## src/rtl/rs232_pkg.sv

```systemverilog
// Shared definitions for the QuickRS232 serial blocks (transmitter today,
// receiver later): FSM state encoding, default bit timing and a parity helper.
package rs232_pkg;

  // Frame sequencing states; the numeric codes are fixed so both directions
  // of the link report states identically.
  typedef enum logic [2:0] {
    IDLE   = 3'd0,
    POP    = 3'd1,
    FETCH  = 3'd2,
    START  = 3'd3,
    DATA   = 3'd4,
    PARITY = 3'd5,
    STOP   = 3'd6
  } rs232_state_e;

  // 50 MHz system clock divided down to 115200 baud.
  localparam int DEFAULT_BAUD_DIVISOR = 434;

  // Widest data word the parity helper accepts; narrower words are
  // zero-extended, which leaves the XOR unchanged.
  localparam int PARITY_MAX_WIDTH = 16;

  // Even parity bit: XOR of all data bits.
  function automatic logic even_parity(input logic [PARITY_MAX_WIDTH-1:0] data);
    return ^data;
  endfunction

endpackage

```

## src/rtl/rs232_baud_tick.sv

```systemverilog
// Baud-rate tick generator shared by the RS-232 transmitter and receiver.
// Counts 0..BAUD_DIVISOR-1 and emits a one-cycle tick on the last count,
// so each tick marks the final cycle of a serial bit period.
module rs232_baud_tick
  import rs232_pkg::*;
#(
  parameter int BAUD_DIVISOR = DEFAULT_BAUD_DIVISOR
) (
  input  logic clk,
  input  logic rst_n,
  input  logic clear_i,
  output logic tick_o
);

  localparam int CNT_W = $clog2(BAUD_DIVISOR);
  localparam logic [CNT_W-1:0] LAST_COUNT = CNT_W'(BAUD_DIVISOR - 1);

  logic [CNT_W-1:0] count_q, count_d;

  // Next count: hold at zero while cleared, otherwise wrap at each bit boundary.
  always_comb begin
    count_d = count_q + CNT_W'(1);
    if (clear_i || (count_q == LAST_COUNT)) begin
      count_d = '0;
    end
  end

  // Counter register.
  always_ff @(posedge clk or negedge rst_n) begin
    if (!rst_n) begin
      count_q <= '0;
    end else begin
      count_q <= count_d;
    end
  end

  assign tick_o = (count_q == LAST_COUNT);

endmodule

```

## src/rtl/rs232_transmitter.sv

```systemverilog
// QuickRS232 serial transmitter. Pops bytes from the upstream fifo and sends
// each as start bit, LSB-first data, optional even parity, then stop bit(s).
// Optional feature macro: RS232_TX_PARITY_EN adds an even-parity bit after
// the data bits; without it the frame goes straight from data to stop.
module rs232_transmitter
  import rs232_pkg::*;
#(
  parameter int BAUD_DIVISOR = DEFAULT_BAUD_DIVISOR,
  parameter int DATA_WIDTH   = 8,
  parameter int STOP_BITS    = 1
) (
  input  logic                  clk,
  input  logic                  rst_n,
  input  logic                  enable,
  input  logic [DATA_WIDTH-1:0] fifo_data,
  input  logic                  fifo_empty,
  output logic                  pop_clock,
  output logic                  tx,
  output logic                  busy,
  output logic                  frame_done
);

  // One index counter walks the data bits and then the stop bits.
  localparam int IDX_W = (DATA_WIDTH > 2) ? $clog2(DATA_WIDTH) : 1;
  localparam logic [IDX_W-1:0] LAST_DATA_IDX = IDX_W'(DATA_WIDTH - 1);
  localparam logic [IDX_W-1:0] LAST_STOP_IDX = IDX_W'(STOP_BITS - 1);

  rs232_state_e          state_q, state_d;
  logic [DATA_WIDTH-1:0] shift_q, shift_d;
  logic [IDX_W-1:0]      bitIdx_q, bitIdx_d;
  logic                  tx_q, tx_d;
  logic                  pop_q, pop_d;
  logic                  baudTick;
  logic                  baudClear;
`ifdef RS232_TX_PARITY_EN
  logic                  parity_q, parity_d;
`endif

  // Hold the baud counter at zero until the start bit so every frame begins
  // with a full-length start bit.
  assign baudClear = (state_q == IDLE) || (state_q == POP) || (state_q == FETCH);

  rs232_baud_tick #(
    .BAUD_DIVISOR(BAUD_DIVISOR)
  ) u_baud_tick (
    .clk    (clk),
    .rst_n  (rst_n),
    .clear_i(baudClear),
    .tick_o (baudTick)
  );

  // Frame sequencing; tx and pop_clock are derived from the next state so
  // both come straight out of flops aligned with the state register.
  always_comb begin
    state_d  = state_q;
    shift_d  = shift_q;
    bitIdx_d = bitIdx_q;
`ifdef RS232_TX_PARITY_EN
    parity_d = parity_q;
`endif
    case (state_q)
      IDLE: begin
        if (enable && !fifo_empty) begin
          state_d = POP;
        end
      end
      POP: begin
        state_d = FETCH;
      end
      FETCH: begin
        state_d  = START;
        shift_d  = fifo_data;
        bitIdx_d = '0;
`ifdef RS232_TX_PARITY_EN
        parity_d = even_parity(PARITY_MAX_WIDTH'(fifo_data));
`endif
      end
      START: begin
        if (baudTick) begin
          state_d = DATA;
        end
      end
      DATA: begin
        if (baudTick) begin
          shift_d = shift_q >> 1;
          if (bitIdx_q == LAST_DATA_IDX) begin
            bitIdx_d = '0;
`ifdef RS232_TX_PARITY_EN
            state_d  = PARITY;
`else
            state_d  = STOP;
`endif
          end else begin
            bitIdx_d = bitIdx_q + IDX_W'(1);
          end
        end
      end
`ifdef RS232_TX_PARITY_EN
      PARITY: begin
        if (baudTick) begin
          state_d = STOP;
        end
      end
`endif
      STOP: begin
        if (baudTick) begin
          if (bitIdx_q == LAST_STOP_IDX) begin
            bitIdx_d = '0;
            state_d  = IDLE;
          end else begin
            bitIdx_d = bitIdx_q + IDX_W'(1);
          end
        end
      end
      default: begin
        state_d = IDLE;
      end
    endcase

    pop_d = (state_d == POP);
    case (state_d)
      START:   tx_d = 1'b0;
      DATA:    tx_d = shift_d[0];
`ifdef RS232_TX_PARITY_EN
      PARITY:  tx_d = parity_d;
`endif
      default: tx_d = 1'b1;
    endcase
  end

  // State and datapath registers; reset drops any frame in flight.
  always_ff @(posedge clk or negedge rst_n) begin
    if (!rst_n) begin
      state_q  <= IDLE;
      shift_q  <= '0;
      bitIdx_q <= '0;
      tx_q     <= 1'b1;
      pop_q    <= 1'b0;
`ifdef RS232_TX_PARITY_EN
      parity_q <= 1'b0;
`endif
    end else begin
      state_q  <= state_d;
      shift_q  <= shift_d;
      bitIdx_q <= bitIdx_d;
      tx_q     <= tx_d;
      pop_q    <= pop_d;
`ifdef RS232_TX_PARITY_EN
      parity_q <= parity_d;
`endif
    end
  end

  assign tx         = tx_q;
  assign pop_clock  = pop_q;
  assign busy       = (state_q != IDLE);
  assign frame_done = (state_q == STOP) && baudTick && (bitIdx_q == LAST_STOP_IDX);

endmodule

```

## config.mk

```make
export PLATFORM = asap7
export DESIGN_NAME = rs232_transmitter
export DESIGN_NICKNAME = d
export VERILOG_FILES = /design/src/rtl/rs232_pkg.sv /design/src/rtl/rs232_baud_tick.sv /design/src/rtl/rs232_transmitter.sv
export SDC_FILE = /design/constraint.sdc
export NUM_CORES = 1
export LEC_CHECK = 0
export CAP_MARGIN = 0
export CORE_UTILIZATION = 50
export CORNER = BC
export DETAILED_ROUTE_END_ITERATION = 16
export DONT_BUFFER_PORTS = 1
export GPL_TIMING_DRIVEN = 0
export HOLD_SLACK_MARGIN = 2.0
export PLACE_DENSITY = 0.78
export RECOVER_POWER = 100
export SLEW_MARGIN = 15
export SYNTH_ARGS = -nofsm -noshare
export SYNTH_HDL_FRONTEND = slang
export SYNTH_HIERARCHICAL = 1
export SYNTH_MINIMUM_KEEP_SIZE = 0
export SYNTH_SLANG_ARGS = --single-unit
```

## constraint.sdc

```tcl
# times in ps, capacitances in fF
create_clock -name clk -period 230 [get_ports clk]
set_input_delay 34.5 -clock clk [delete_from_list [all_inputs] [get_ports clk]]
set_output_delay 34.5 -clock clk [all_outputs]
set_load 3 [all_outputs]
```

==> key figures, run 1 <==
Worst hold path
  • Path type of the worst min-delay path: input port to asynchronous set/reset pin

Layout
  • Relative area change from synthesis to final layout: 19.0%
  • Footprint of the multi-input gates: 9.51 um^2
  • Register Area: ~9.5 um^2
  • Fillcell total: between 200 and 250
  • Share of post-route cells with drive strength above 1: 28.9%
  • Nets: ~200
  • Most frequent cells in the layout: DFFASRHQNx1 (25), TIEHIx1 (25), INVx1 (23)
  • Antenna Diode Count: 0

STA
  • Total negative setup slack: 0 ps
  • Unrepaired setup endpoints after global routing: false
  • Number of slew-limit violations in the final report: 0
  • Max_slew headroom: 73.5%
  • Count of final setup violators: 0
  • Final critical-path share of the clock period: about 97%
  • Post-Route Hold Slack: approximately 3.2 ps
  • Worst-margin pin slew: roughly 85 ps
  • Highest achievable clock rate: 4480 MHz
  • Largest clock skew in the final design: about 3.7 ps
  • Final critical-path required period: roughly 220 ps
  • Least setup slack across all paths after layout: between 6 and 7 ps
  • Number of hold violations in the final report: 0

Synth
  • Avg Cell Area, Syn: 0.147 um^2
  • Arithmetic-cell share of the synthesized area counting full adders, half adders and majority gates: 0%
  • Cell count after synthesis: approximately 150
  • Dominant combinational cell family by area after synthesis: simple AND/OR/NAND/NOR gates
  • Synth warn: 33
  • Fraction of the yosys area taken by sequential cells: between 40% and 50%
  • XOR/XNOR Fraction of Synth Area: 2.26%
  • FF+latch count, synth: 25
  • Compound-gate portion of the synthesized area: between 20% and 30%
  • Proportion of register bits with asynchronous set or reset after synthesis: between 90% and 100%
  • Post-synthesis cell area: 21.3 um^2
  • Prevailing post-synth register cell: DFFASRHQNx1
  • Fraction of the mapped netlist area in simple logic gates: ~22%
  • Number of distinct library cell variants in the gate-level netlist after synthesis: 39

GRT
  • M2 usage: between 10% and 20%
  • Routing usage on M3: between 15 and 20%
  • Global-route total usage across every layer: between 7 and 8%
  • M4 GRT Util: approximately 1.6%
  • Number of global-route vias before repair: approximately 1500
  • GR Overflow Total: 0
  • Wire length of the first global-routing pass: 648 um
  • Pin count of the biggest net entering global routing: 26
  • Most used routing layer in global routing: M3

Worst setup path
  • Largest fanout of any net on the critical path: 3
  • CP Data Required Time: roughly 200 ps
  • Critical Path AT: ~190 ps
  • Endpoint type of the worst setup path: primary output
  • Type of the setup path with the least slack: flip-flop to primary output
  • CP Launch Type: flip-flop

Clock network
  • CTS clock-pin slew for the worst setup and hold paths: between 30 and 40 ps
  • Number of buffers between clock root and the deepest sink: 2
  • Master cell of the clock root buffer: BUFx2
  • TritonCTS clock tree: built
  • Clock latency on the worst-skew pair: between 30 and 40 ps
  • Number of clock sinks seen by CTS: 25
  • H-Tree Depth: 1
  • Number of buffers inserted during clock tree synthesis: 3

Detailed routing
  • DRC violations left: 0
  • Number of iterations in the first detailed-routing pass: 3
  • Number of nets still failing antenna checks after routing: 0
  • Routed len/inst: ~1.6 um
  • Initial drt markers: 29
  • Overall routed net length: 383 um
  • Detailed-route via count: ~1500
  • Post-detailed-route via-to-cell ratio: around 6.4

Outcome
  • Outcome: completed

Place
  • Post-placement setup slack: -22.8 ps
  • Buffers on Ports: 0
  • Placed wire-length estimate: 262 um
  • Final weighted congestion in routability-driven placement: about 0.51

Floorplan
  • Floorplan core area: 40.2 um^2
  • Site Rows: 23
  • Die outline width: 8.52 um
  • DIE HEIGHT: approximately 8.5 um
  • Initial Util: a little over half
  • Die Footprint: roughly 73 um^2
  • I/O Pins: 16

Power
  • PnR Total Power: a little under 500 uW
  • Static leakage: between 0.01 and 0.015 uW
  • Power per unit of standard cell area: about 19000 nW/um^2
  • Maximum VDD drop: around 6.5 mV

Flow run
  • Count of maximum capacitance violations: 0
==> where the power goes <==
part	switching [uW]	leakage (uW)	total (uW)	internal (uW)
clock network	53.4	0.000196	74.4	21.1
logic	95.1	0.00958	197	101
registers	26.2	0.00279	210	184
==> cells by family (layout without fill, tap and decap cells) <==
kind of cell | Yosys count | count (layout)
XOR/XNOR | 3 | 3
buffers and inverters | 35 | 57
AO/OA/AOI/OAI | 33 | 33
flip-flops | 25 | 25
other | 2 | 25
AND/OR/NAND/NOR | 47 | 47
==> critical path, cell delays in order, from the launching register on <==
cell         delay, ps
DFFASRHQNx1         44
BUFx3               16
NOR2x1               9
AND5x2              26
AND2x4              17
AND3x1              20
AND2x2              19
==> state kept, by name, indices dropped and copies added (netlist names) <==
signal               cells
state_q                  3
shift_q                  8
tx                       1
pop_clock                1
u_baud_tick/count_q      9
bitIdx_q                 3
==> final timing paths <==
check                                                 start  cells after the start  slack (ps)                          endpoint
min in group clk                               fifo_data[7]                      2           6            shift_q[7]$_DFFE_PN0P_
hold reg to reg                        shift_q[0]$_DFF_PN0_                      2          44              shift_q[0]$_DFF_PN0_
max in group asynchronous                             rst_n                      1         187                      tx$_DFF_PN1_
setup / recovery           u_baud_tick/count_q[5]$_DFF_PN0_                      6           7                        frame_done
setup reg to reg           u_baud_tick/count_q[3]$_DFF_PN0_                      9           7                      tx$_DFF_PN1_
hold / removal                                        rst_n                      1           3  u_baud_tick/count_q[5]$_DFF_PN0_
==> through the flow <==
| step | utilization [%] | instance area (um^2) | instances |
|---|---|---|---|
| CTS | 63.0 | 25.3 | 236 |
| global placement | 58.8 | 23.7 | 214 |
| floorplan | - | 22.3 | 168 |
| detailed placement | 58.8 | 23.7 | 214 |
| global route | 62.9 | 25.3 | 236 |
| finish | 62.9 | 25.3 | 236 |
==> cells in the mapped netlist (all sizes together) (3+ instances only) <==
cell type	instances	area (um^2)
INV	26	1.21
DFFASRHQN	25	9.48
AND3	10	0.889
BUF	9	1.02
NOR2	8	0.700
OR3	8	0.758
AO21	7	0.612
AO221	6	0.875
AND2	5	0.437
NAND2	4	0.350
OAI21	4	0.467
AND4	3	0.321
AOI211	3	0.525
AOI221	3	0.612
OR2	3	0.262
XNOR2	3	0.481
==> cell type report <==
class | instances | area share [%]
plain buffers | 8 | 3.40
clock buffers | 3 | 0.865
clock inverters | 1 | 0.346
inverters | 26 | 4.84
multi-input cells | 83 | 37.6
flip-flops and latches | 25 | 37.5
well taps | 46 | 5.30
tie cells | 25 | 4.32
repair buffers | 19 | 5.88
==> metal layers <==
| layer | vias up | routed length (um) |
|---|---|---|
| M6 | 0 | 0 |
| M4 | 15 | 27 |
| M3 | 87 | 205 |
| M1 | 567 | - |
| M7 | - | 0 |
| M5 | 0 | 14 |
| M2 | 845 | 136 |
==> repair_timing <==
item | in CTS | in global routing
resized for setup | 1 | 0
setup endpoints to repair | 9 | 0
setup buffers | 8 | 0
endpoints found under the hold margin | 34 | 0
hold buffers | 11 | 0
No activity file was read; power rests on OpenSTA's default activity.
==> run 2: changes to the inputs <==
--- a/config.mk
+++ b/config.mk
@@ -6,6 +6,7 @@
 export NUM_CORES = 1
 export LEC_CHECK = 0
 export CAP_MARGIN = 0
+export CORE_ASPECT_RATIO = 1.5
 export CORE_UTILIZATION = 50
 export CORNER = BC
 export DETAILED_ROUTE_END_ITERATION = 16
==> key figures, run 2 (same netlist as run 1, synthesis figures left out) <==
Clock network
  • TritonCTS clock tree: built
  • Post-cts resize count: 0 (-1)
  • CTS clock-pin slew for the worst setup and hold paths: 31 ps (-2 ps)
  • H-Tree Depth: 1 (unchanged)
  • Number of buffers inserted during clock tree synthesis: 3 (unchanged)
  • Master cell of the clock root buffer: BUFx2
  • Clock latency on the worst-skew pair: 36 ps (about the same)
  • Number of clock sinks seen by CTS: 25 (unchanged)
  • Number of buffers between clock root and the deepest sink: 2 (unchanged)

Detailed routing
  • Number of iterations in the first detailed-routing pass: 3 (unchanged)
  • Initial drt markers: 71 (+140%)
  • Number of nets still failing antenna checks after routing: 0 (unchanged)
  • DRC violations left: 0 (unchanged)
  • Routed len/inst: 1.50 um (-7.3%)
  • Post-detailed-route via-to-cell ratio: 5.95 (-7.2%)
  • Overall routed net length: 376 um (-1.8%)
  • Detailed-route via count: 1488 (-1.7%)

Worst setup path
  • Largest fanout of any net on the critical path: 7 (+4)
  • Kind of cell adding the most delay to the critical path: simple AND/OR/NAND/NOR gates
  • Endpoint of the worst register-to-register path: state_q[1]$_DFF_PN0_
  • CP Launch Type: flip-flop
  • CP cell instances: NOR2x1 -> AND5x2 -> AND2x4 -> BUFx3 -> BUFx2 -> AND4x1 -> INVx1 -> AO33x2 -> OR2x2
  • Cell with the largest stage delay on the worst path: DFFASRHQNx1
  • Type of the setup path with the least slack: flip-flop to flip-flop
  • Depth of the worst register-to-register path: 9 (unchanged)
  • CP Data Required Time: 266 ps (+70 ps)
  • Buffering stage count on the worst path with inverters included: 3 (+2)
  • Endpoint type of the worst setup path: flip-flop
  • Critical Path AT: 262 ps (+73 ps)
  • Delay of the slowest cell on the worst path: 58 ps (+14 ps)
  • Launch instance of the worst register-to-register path: u_baud_tick/count_q[4]$_DFF_PN0_
  • R2R Setup Slk: 4 ps (-3 ps)

Layout
  • Footprint of the multi-input gates: 9.51 um^2 (unchanged)
  • Most frequent cells in the layout: DFFASRHQNx1 (25), TIEHIx1 (25), INVx1 (24)
  • Share of post-route cells with drive strength above 1: 29.2% (+0.22 points)
  • Fillcell total: 231 (+10%)
  • Antenna Diode Count: 0 (unchanged)
  • Largest reg by FF count: u_baud_tick/count_q
  • Relative area change from synthesis to final layout: 21.2%
  • Register Area: 9.48 um^2 (unchanged)
  • Final cell count without fillers: 250 (+5.9%)
  • Flip-flop count of the largest register, all copies and words added: 9 (unchanged)
  • Top Registers: u_baud_tick/count_q (9), shift_q (8)
  • Nets: 205 (+0.99%)

GRT
  • Wire length of the first global-routing pass: 637 um (-1.7%)
  • Number of global-route vias before repair: 1467 (-3.0%)
  • Pin count of the biggest net entering global routing: 26 (unchanged)
  • Global-route total usage across every layer: 6.69% (-0.47 points)
  • GR Overflow Total: 0 (unchanged)

Floorplan
  • Initial Util: 51.3% (-1.5 points)
  • Site Rows: 29 (+26%)
  • Die outline width: 7.32 um (-14%)
  • Die Footprint: 73.1 um^2 (+0.73%)
  • DIE HEIGHT: 9.99 um (+17%)
  • I/O Pins: 16 (unchanged)
  • Floorplan core area: 41.4 um^2 (+3.0%)

Power
  • Power per unit of standard cell area: 18600 nW/um^2 (-2.5%)
  • Clock network fraction of design power: 15.0% (-0.5 points)
  • Maximum VDD drop: 8.57 mV (+33%)
  • Static leakage: 0.0126 uW (+0.58%)
  • Power spent charging and discharging nets: 169 uW (-3.4%)
  • Sequential cell fraction of total power: 45.1% (+1.4 points)
  • PnR Total Power: 478 uW (-0.67%)
  • Fraction of power spent switching nets: 35.3% (-0.98 points)
  • Combinational group share of total power: 39.9% (-0.9 points)
  • Internal power summed over all cells: 309 uW (+0.86%)

STA
  • Highest achievable clock rate: 4420 MHz (-1.3%)
  • Final critical-path share of the clock period: 98.3% (+1.2 points)
  • Total negative setup slack: 0 ps (unchanged)
  • Post-Route Hold Slack: 5.04 ps (+1.86 ps)
  • Number of slew-limit violations in the final report: 0 (unchanged)
  • Worst-margin pin slew: 80.9 ps (-3.86 ps)
  • Unrepaired setup endpoints after global routing: true
  • Count of final setup violators: 0 (unchanged)
  • Largest clock skew in the final design: 3.54 ps (-0.211 ps)
  • Number of hold violations in the final report: 0 (unchanged)
  • Final critical-path required period: 226 ps (+2.87 ps)
  • Max_slew headroom: 74.7% (+1.2 points)

Place
  • Buffers on Ports: 0 (unchanged)
  • Final weighted congestion in routability-driven placement: 0.512 (+0.27%)
  • Placed Cells incl. Taps: 226 (+5.6%)
  • Placed wire-length estimate: 270 um (+2.7%)

Flow run
  • Count of maximum capacitance violations: 0 (unchanged)

Worst hold path
  • Path type of the worst min-delay path: input port to asynchronous set/reset pin

Outcome
  • Outcome: completed
## run 2: changes by cell type in the layout (fill, tap and decap cells not counted), sizes merged
cell / delta
INV: -1
BUF: +3
## run 2: how the worst max path moves through the flow
stage,from,end,slack [ps],depth (start not counted)
final,u_baud_tick/count_q[4]$_DFF_PN0_,state_q[1]$_DFF_PN0_,4,9
after global routing,u_baud_tick/count_q[4]$_DFF_PN0_,frame_done,-0.9,5
after CTS,u_baud_tick/count_q[0]$_DFF_PN0_,frame_done,0.8,5
after detailed placement,u_baud_tick/count_q[0]$_DFF_PN0_,tx$_DFF_PN1_,-20,9
after global placement,u_baud_tick/count_q[0]$_DFF_PN0_,tx$_DFF_PN1_,-19,9
after floorplan,u_baud_tick/count_q[0]$_DFF_PN0_,tx$_DFF_PN1_,-8,9
## run 2: power groups by stage
stage          clock (uW)  combinational, uW  sequential [uW]
3_3_place_gp            0                140              229
5_1_grt              76.1                197              218
4_1_cts              72.1                176              218
3_5_place_dp            0                144              230
2_1_floorplan           0                135              225
6_report             71.9                191              216
## run 2: through the flow
| stage | worst slack, ps | instance area [um^2] | util [%] |
|---|---|---|---|
| 3_3_place_gp | -19.3 | 24.0 | 58.0 |
| 3_5_place_dp | -19.5 | 24.0 | 58.0 |
| 6_report | 3.91 | 25.8 | 62.2 |
| 4_1_cts | 0.826 | 25.5 | 61.5 |
| 2_1_floorplan | -7.87 | 22.3 | - |
| 5_1_grt | -0.893 | 25.8 | 62.2 |
## run 2: per-layer routing
layer / share of wire, % / routed length, um / track usage (%)
M2: 32 / 120 / 13.4
M4: 5.6 / 21 / 1.13
M7: 0 / 0 / 0
M6: 0 / 0 / 0
M5: 5.1 / 19 / 2.66
M3: 57 / 215 / 15.0
## run 2: layout make-up
type,instances,share of cell area [%]
Inverter,26,4.70
Tie cell,25,4.24
Timing Repair Buffer,21,6.34
Sequential cell,25,36.8
Buffer,8,3.34
Clock buffer,4,1.13
Tap cell,58,6.56
Multi-Input combinational cell,83,36.9
## run 2: repair_timing
item                                    in CTS  in global routing
endpoints found under the hold margin       34                  0
hold buffers                                11                  0
cloned                                       0                  0
endpoints found under the setup margin       9                  3
setup buffers                                6                  4
pin swaps                                    2                  1
==> run 3: changes to the inputs <==
--- a/config.mk
+++ b/config.mk
@@ -5,6 +5,7 @@
 export SDC_FILE = /design/constraint.sdc
 export NUM_CORES = 1
 export LEC_CHECK = 0
+export ABC_AREA = 1
 export CAP_MARGIN = 0
 export CORE_ASPECT_RATIO = 1.5
 export CORE_UTILIZATION = 50
==> key figures, run 3 <==
GRT
  • M2 usage: 10.9% (-2.6 points)
  • Global-route total usage across every layer: 5.94% (-0.75 points)
  • Most used routing layer in global routing: M3
  • Routing usage on M3: 14.2% (-0.81 points)
  • M4 GRT Util: 1.05% (-0.074 points)
  • Number of global-route vias before repair: 1439 (-1.9%)
  • GR Overflow Total: 0 (unchanged)
  • Wire length of the first global-routing pass: 615 um (-3.5%)
  • Pin count of the biggest net entering global routing: 26 (unchanged)

STA
  • Highest achievable clock rate: 4530 MHz (+2.4%)
  • Final critical-path required period: 221 ps (-5.38 ps)
  • Least setup slack across all paths after layout: 9.28 ps (+5.38 ps)
  • Number of slew-limit violations in the final report: 0 (unchanged)
  • Unrepaired setup endpoints after global routing: false
  • Count of final setup violators: 0 (unchanged)
  • Max_slew headroom: 74.7% (about the same)
  • Number of hold violations in the final report: 0 (unchanged)
  • Post-Route Hold Slack: 4.77 ps (-0.271 ps)
  • Final critical-path share of the clock period: 96.0% (-2.3 points)
  • Largest clock skew in the final design: 3.39 ps (-0.150 ps)
  • Worst-margin pin slew: 80.9 ps (-0.0286 ps)
  • Total negative setup slack: 0 ps (unchanged)

Detailed routing
  • Number of iterations in the first detailed-routing pass: 2 (-1)
  • Initial drt markers: 16 (-77%)
  • Overall routed net length: 364 um (-3.2%)
  • Detailed-route via count: 1417 (-4.8%)
  • DRC violations left: 0 (unchanged)
  • Number of nets still failing antenna checks after routing: 0 (unchanged)
  • Routed len/inst: 1.37 um (-9.0%)
  • Post-detailed-route via-to-cell ratio: 5.33 (-10%)

Synth
  • Post-synthesis cell area: 23.0 um^2 (+8.0%)
  • Ranking of synthesized cells by area: DFFASRHQNx1 (41%), NOR2x1 (9.1%), NAND2x1 (7.6%), OAI21x1 (4.6%), INVx1 (4.2%)
  • Avg Cell Area, Syn: 0.139 um^2 (-5.1%)
  • Library cell with the highest instance count after synthesis: DFFASRHQNx1
  • Fraction of the yosys area taken by sequential cells: 41.3% (-3.3 points)
  • Largest area contributor in the synthesized netlist: DFFASRHQNx1
  • Proportion of register bits with asynchronous set or reset after synthesis: 100% (unchanged)
  • Synth warn: 33 (unchanged)
  • Top cells by instance count after synthesis: DFFASRHQNx1 (25), NOR2x1 (24), INVx1 (22)
  • Number of distinct library cell variants in the gate-level netlist after synthesis: 29 (-26%)
  • Area share of the largest cell type after synthesis: 41.3% (-3.3 points)
  • Prevailing post-synth register cell: DFFASRHQNx1
  • Cell count after synthesis: 165 (+14%)
  • FF+latch count, synth: 25 (unchanged)

Worst hold path
  • Path type of the worst min-delay path: input port to asynchronous set/reset pin

Layout
  • Largest reg by FF count: u_baud_tick/count_q
  • Most frequent cells in the layout: NOR2x1 (25), DFFASRHQNx1 (25), TIEHIx1 (25)
  • Relative area change from synthesis to final layout: 17.8%
  • Nets: 219 (+6.8%)
  • Share of post-route cells with drive strength above 1: 23.3% (-5.9 points)
  • Final cell count without fillers: 266 (+6.4%)
  • Antenna Diode Count: 0 (unchanged)
  • Top Registers: u_baud_tick/count_q (9), shift_q (8)
  • Flip-flop count of the largest register, all copies and words added: 9 (unchanged)

Clock network
  • Number of buffers inserted during clock tree synthesis: 3 (unchanged)
  • Master cell of the clock root buffer: BUFx2
  • Number of buffers between clock root and the deepest sink: 2 (unchanged)
  • Number of clock sinks seen by CTS: 25 (unchanged)
  • H-Tree Depth: 1 (unchanged)
  • CTS clock-pin slew for the worst setup and hold paths: 30 ps (about the same)
  • TritonCTS clock tree: built
  • Clock latency on the worst-skew pair: 37 ps (about the same)

Floorplan
  • Initial Util: 52.0% (+0.68 points)
  • Floorplan core area: 44.2 um^2 (+6.6%)
  • Die Footprint: 77.6 um^2 (+6.1%)
  • DIE HEIGHT: 10.3 um (+3.2%)
  • Die outline width: 7.53 um (+2.9%)
  • I/O Pins: 16 (unchanged)
  • Site Rows: 30 (+3.4%)

Place
  • Final weighted congestion in routability-driven placement: 0.524 (+2.3%)
  • Placed Cells incl. Taps: 248 (+9.7%)
  • Placed wire-length estimate: 279 um (+3.5%)
  • Buffers on Ports: 0 (unchanged)
  • Post-placement setup slack: 14.6 ps (+34.1 ps)

Worst setup path
  • Endpoint type of the worst setup path: primary output
  • Largest fanout of any net on the critical path: 5 (-2)
  • Delay of the slowest cell on the worst path: 48 ps (-10 ps)
  • Cell with the largest stage delay on the worst path: DFFASRHQNx1
  • CP cell instances: INVx1 -> AND4x2 -> AND3x1 -> BUFx6f -> AND4x2
  • Buffering stage count on the worst path with inverters included: 2 (-1)
  • CP Data Required Time: 196 ps (-70 ps)
  • R2R Setup Slk: 11 ps (+7 ps)
  • Type of the setup path with the least slack: flip-flop to primary output
  • CP Launch Type: flip-flop
  • Kind of cell adding the most delay to the critical path: simple AND/OR/NAND/NOR gates
  • Critical Path AT: 186 ps (-76 ps)
  • Most frequent CP cell: AND4x2

Power
  • PnR Total Power: 588 uW (+23%)
  • Maximum VDD drop: 8.14 mV (-5.1%)
  • Static leakage: 0.0134 uW (+5.9%)
  • Power per unit of standard cell area: 21700 nW/um^2 (+17%)

Flow run
  • Count of maximum capacitance violations: 0 (unchanged)

Outcome
  • Outcome: completed
## run 3: cell types whose count changed after synthesis, sizes merged, moves of 5 or more
| cell | previous run | this run |
|---|---|---|
| NOR2 | 8 | 27 |
| OR3 | 8 | 0 |
| AND3 | 10 | 4 |
| NAND3 | 0 | 6 |
| BUF | 9 | 3 |
| AO221 | 6 | 0 |
| AOI21 | 2 | 7 |
| NAND2 | 4 | 23 |
| OAI21 | 4 | 9 |
## run 3: per-layer routing
metal / part of all wire, % / wire (um) / vias up
M2: 33 / 121 / 784
M6: 0 / 0 / 0
M1: - / - / 573
M7: 0 / 0 / -
M4: 3.8 / 14 / 13
M5: 3.6 / 13 / 0
M3: 59 / 215 / 47
## run 3: through the flow
stage,utilization [%],area (um^2)
6_report,61.2,27.0
5_1_grt,61.2,27.0
4_1_cts,61.0,26.9
3_5_place_dp,58.2,25.7
3_3_place_gp,58.2,25.7
2_1_floorplan,-,24.0
## run 3: logic make-up (layout without fill, tap and decap cells)
| family | Yosys count | in the layout | synth area share, % |
|---|---|---|---|
| AND/OR/NAND/NOR | 75 | 75 | 34.2 |
| AO/OA/AOI/OAI | 30 | 30 | 14.1 |
| buffers and inverters | 29 | 47 | 7.30 |
| flip-flops | 25 | 25 | 41.3 |
| XOR/XNOR | 4 | 4 | 2.79 |
| other | 2 | 25 | 0.381 |
## run 3: final timing paths
| check | startpoint | endpoint | cells after the start |
|---|---|---|---|
| worst max-delay path | u_baud_tick/count_q[8]$_DFF_PN0_ | frame_done | 5 |
| worst min-delay path | rst_n | u_baud_tick/count_q[8]$_DFF_PN0_ | 1 |
| worst max register to register | u_baud_tick/count_q[4]$_DFF_PN0_ | tx$_DFF_PN1_ | 11 |
| worst min register to register | shift_q[5]$_DFFE_PN0P_ | shift_q[5]$_DFFE_PN0P_ | 1 |
| max in group asynchronous | rst_n | tx$_DFF_PN1_ | 1 |
| min in group clk | fifo_data[2] | shift_q[2]$_DFFE_PN0P_ | 3 |
## run 3: final cells by class
cell class | count | area, um^2
well taps | 60 | 1.75
plain buffers | 3 | 0.365
fillers | 254 | 17.1
clock buffers | 4 | 0.292
repair buffers | 14 | 1.15
tie cells | 25 | 1.09
flip-flops and latches | 25 | 9.48
multi-input cells | 109 | 11.6
inverters | 26 | 1.30
## run 3: where the power goes
part	switching [uW]	internal (uW)
clock network	48.4	23.4
logic	172	108
registers	44.1	191
## run 3: timing repair
item / 4_1_cts / 5_1_grt
gates cloned: 0 / 0
setup buffers: 7 / 3
hold buffers: 4 / 0
resized for setup: 2 / 2
setup endpoints to repair: 1 / 1
endpoints found under the hold margin: 27 / 0
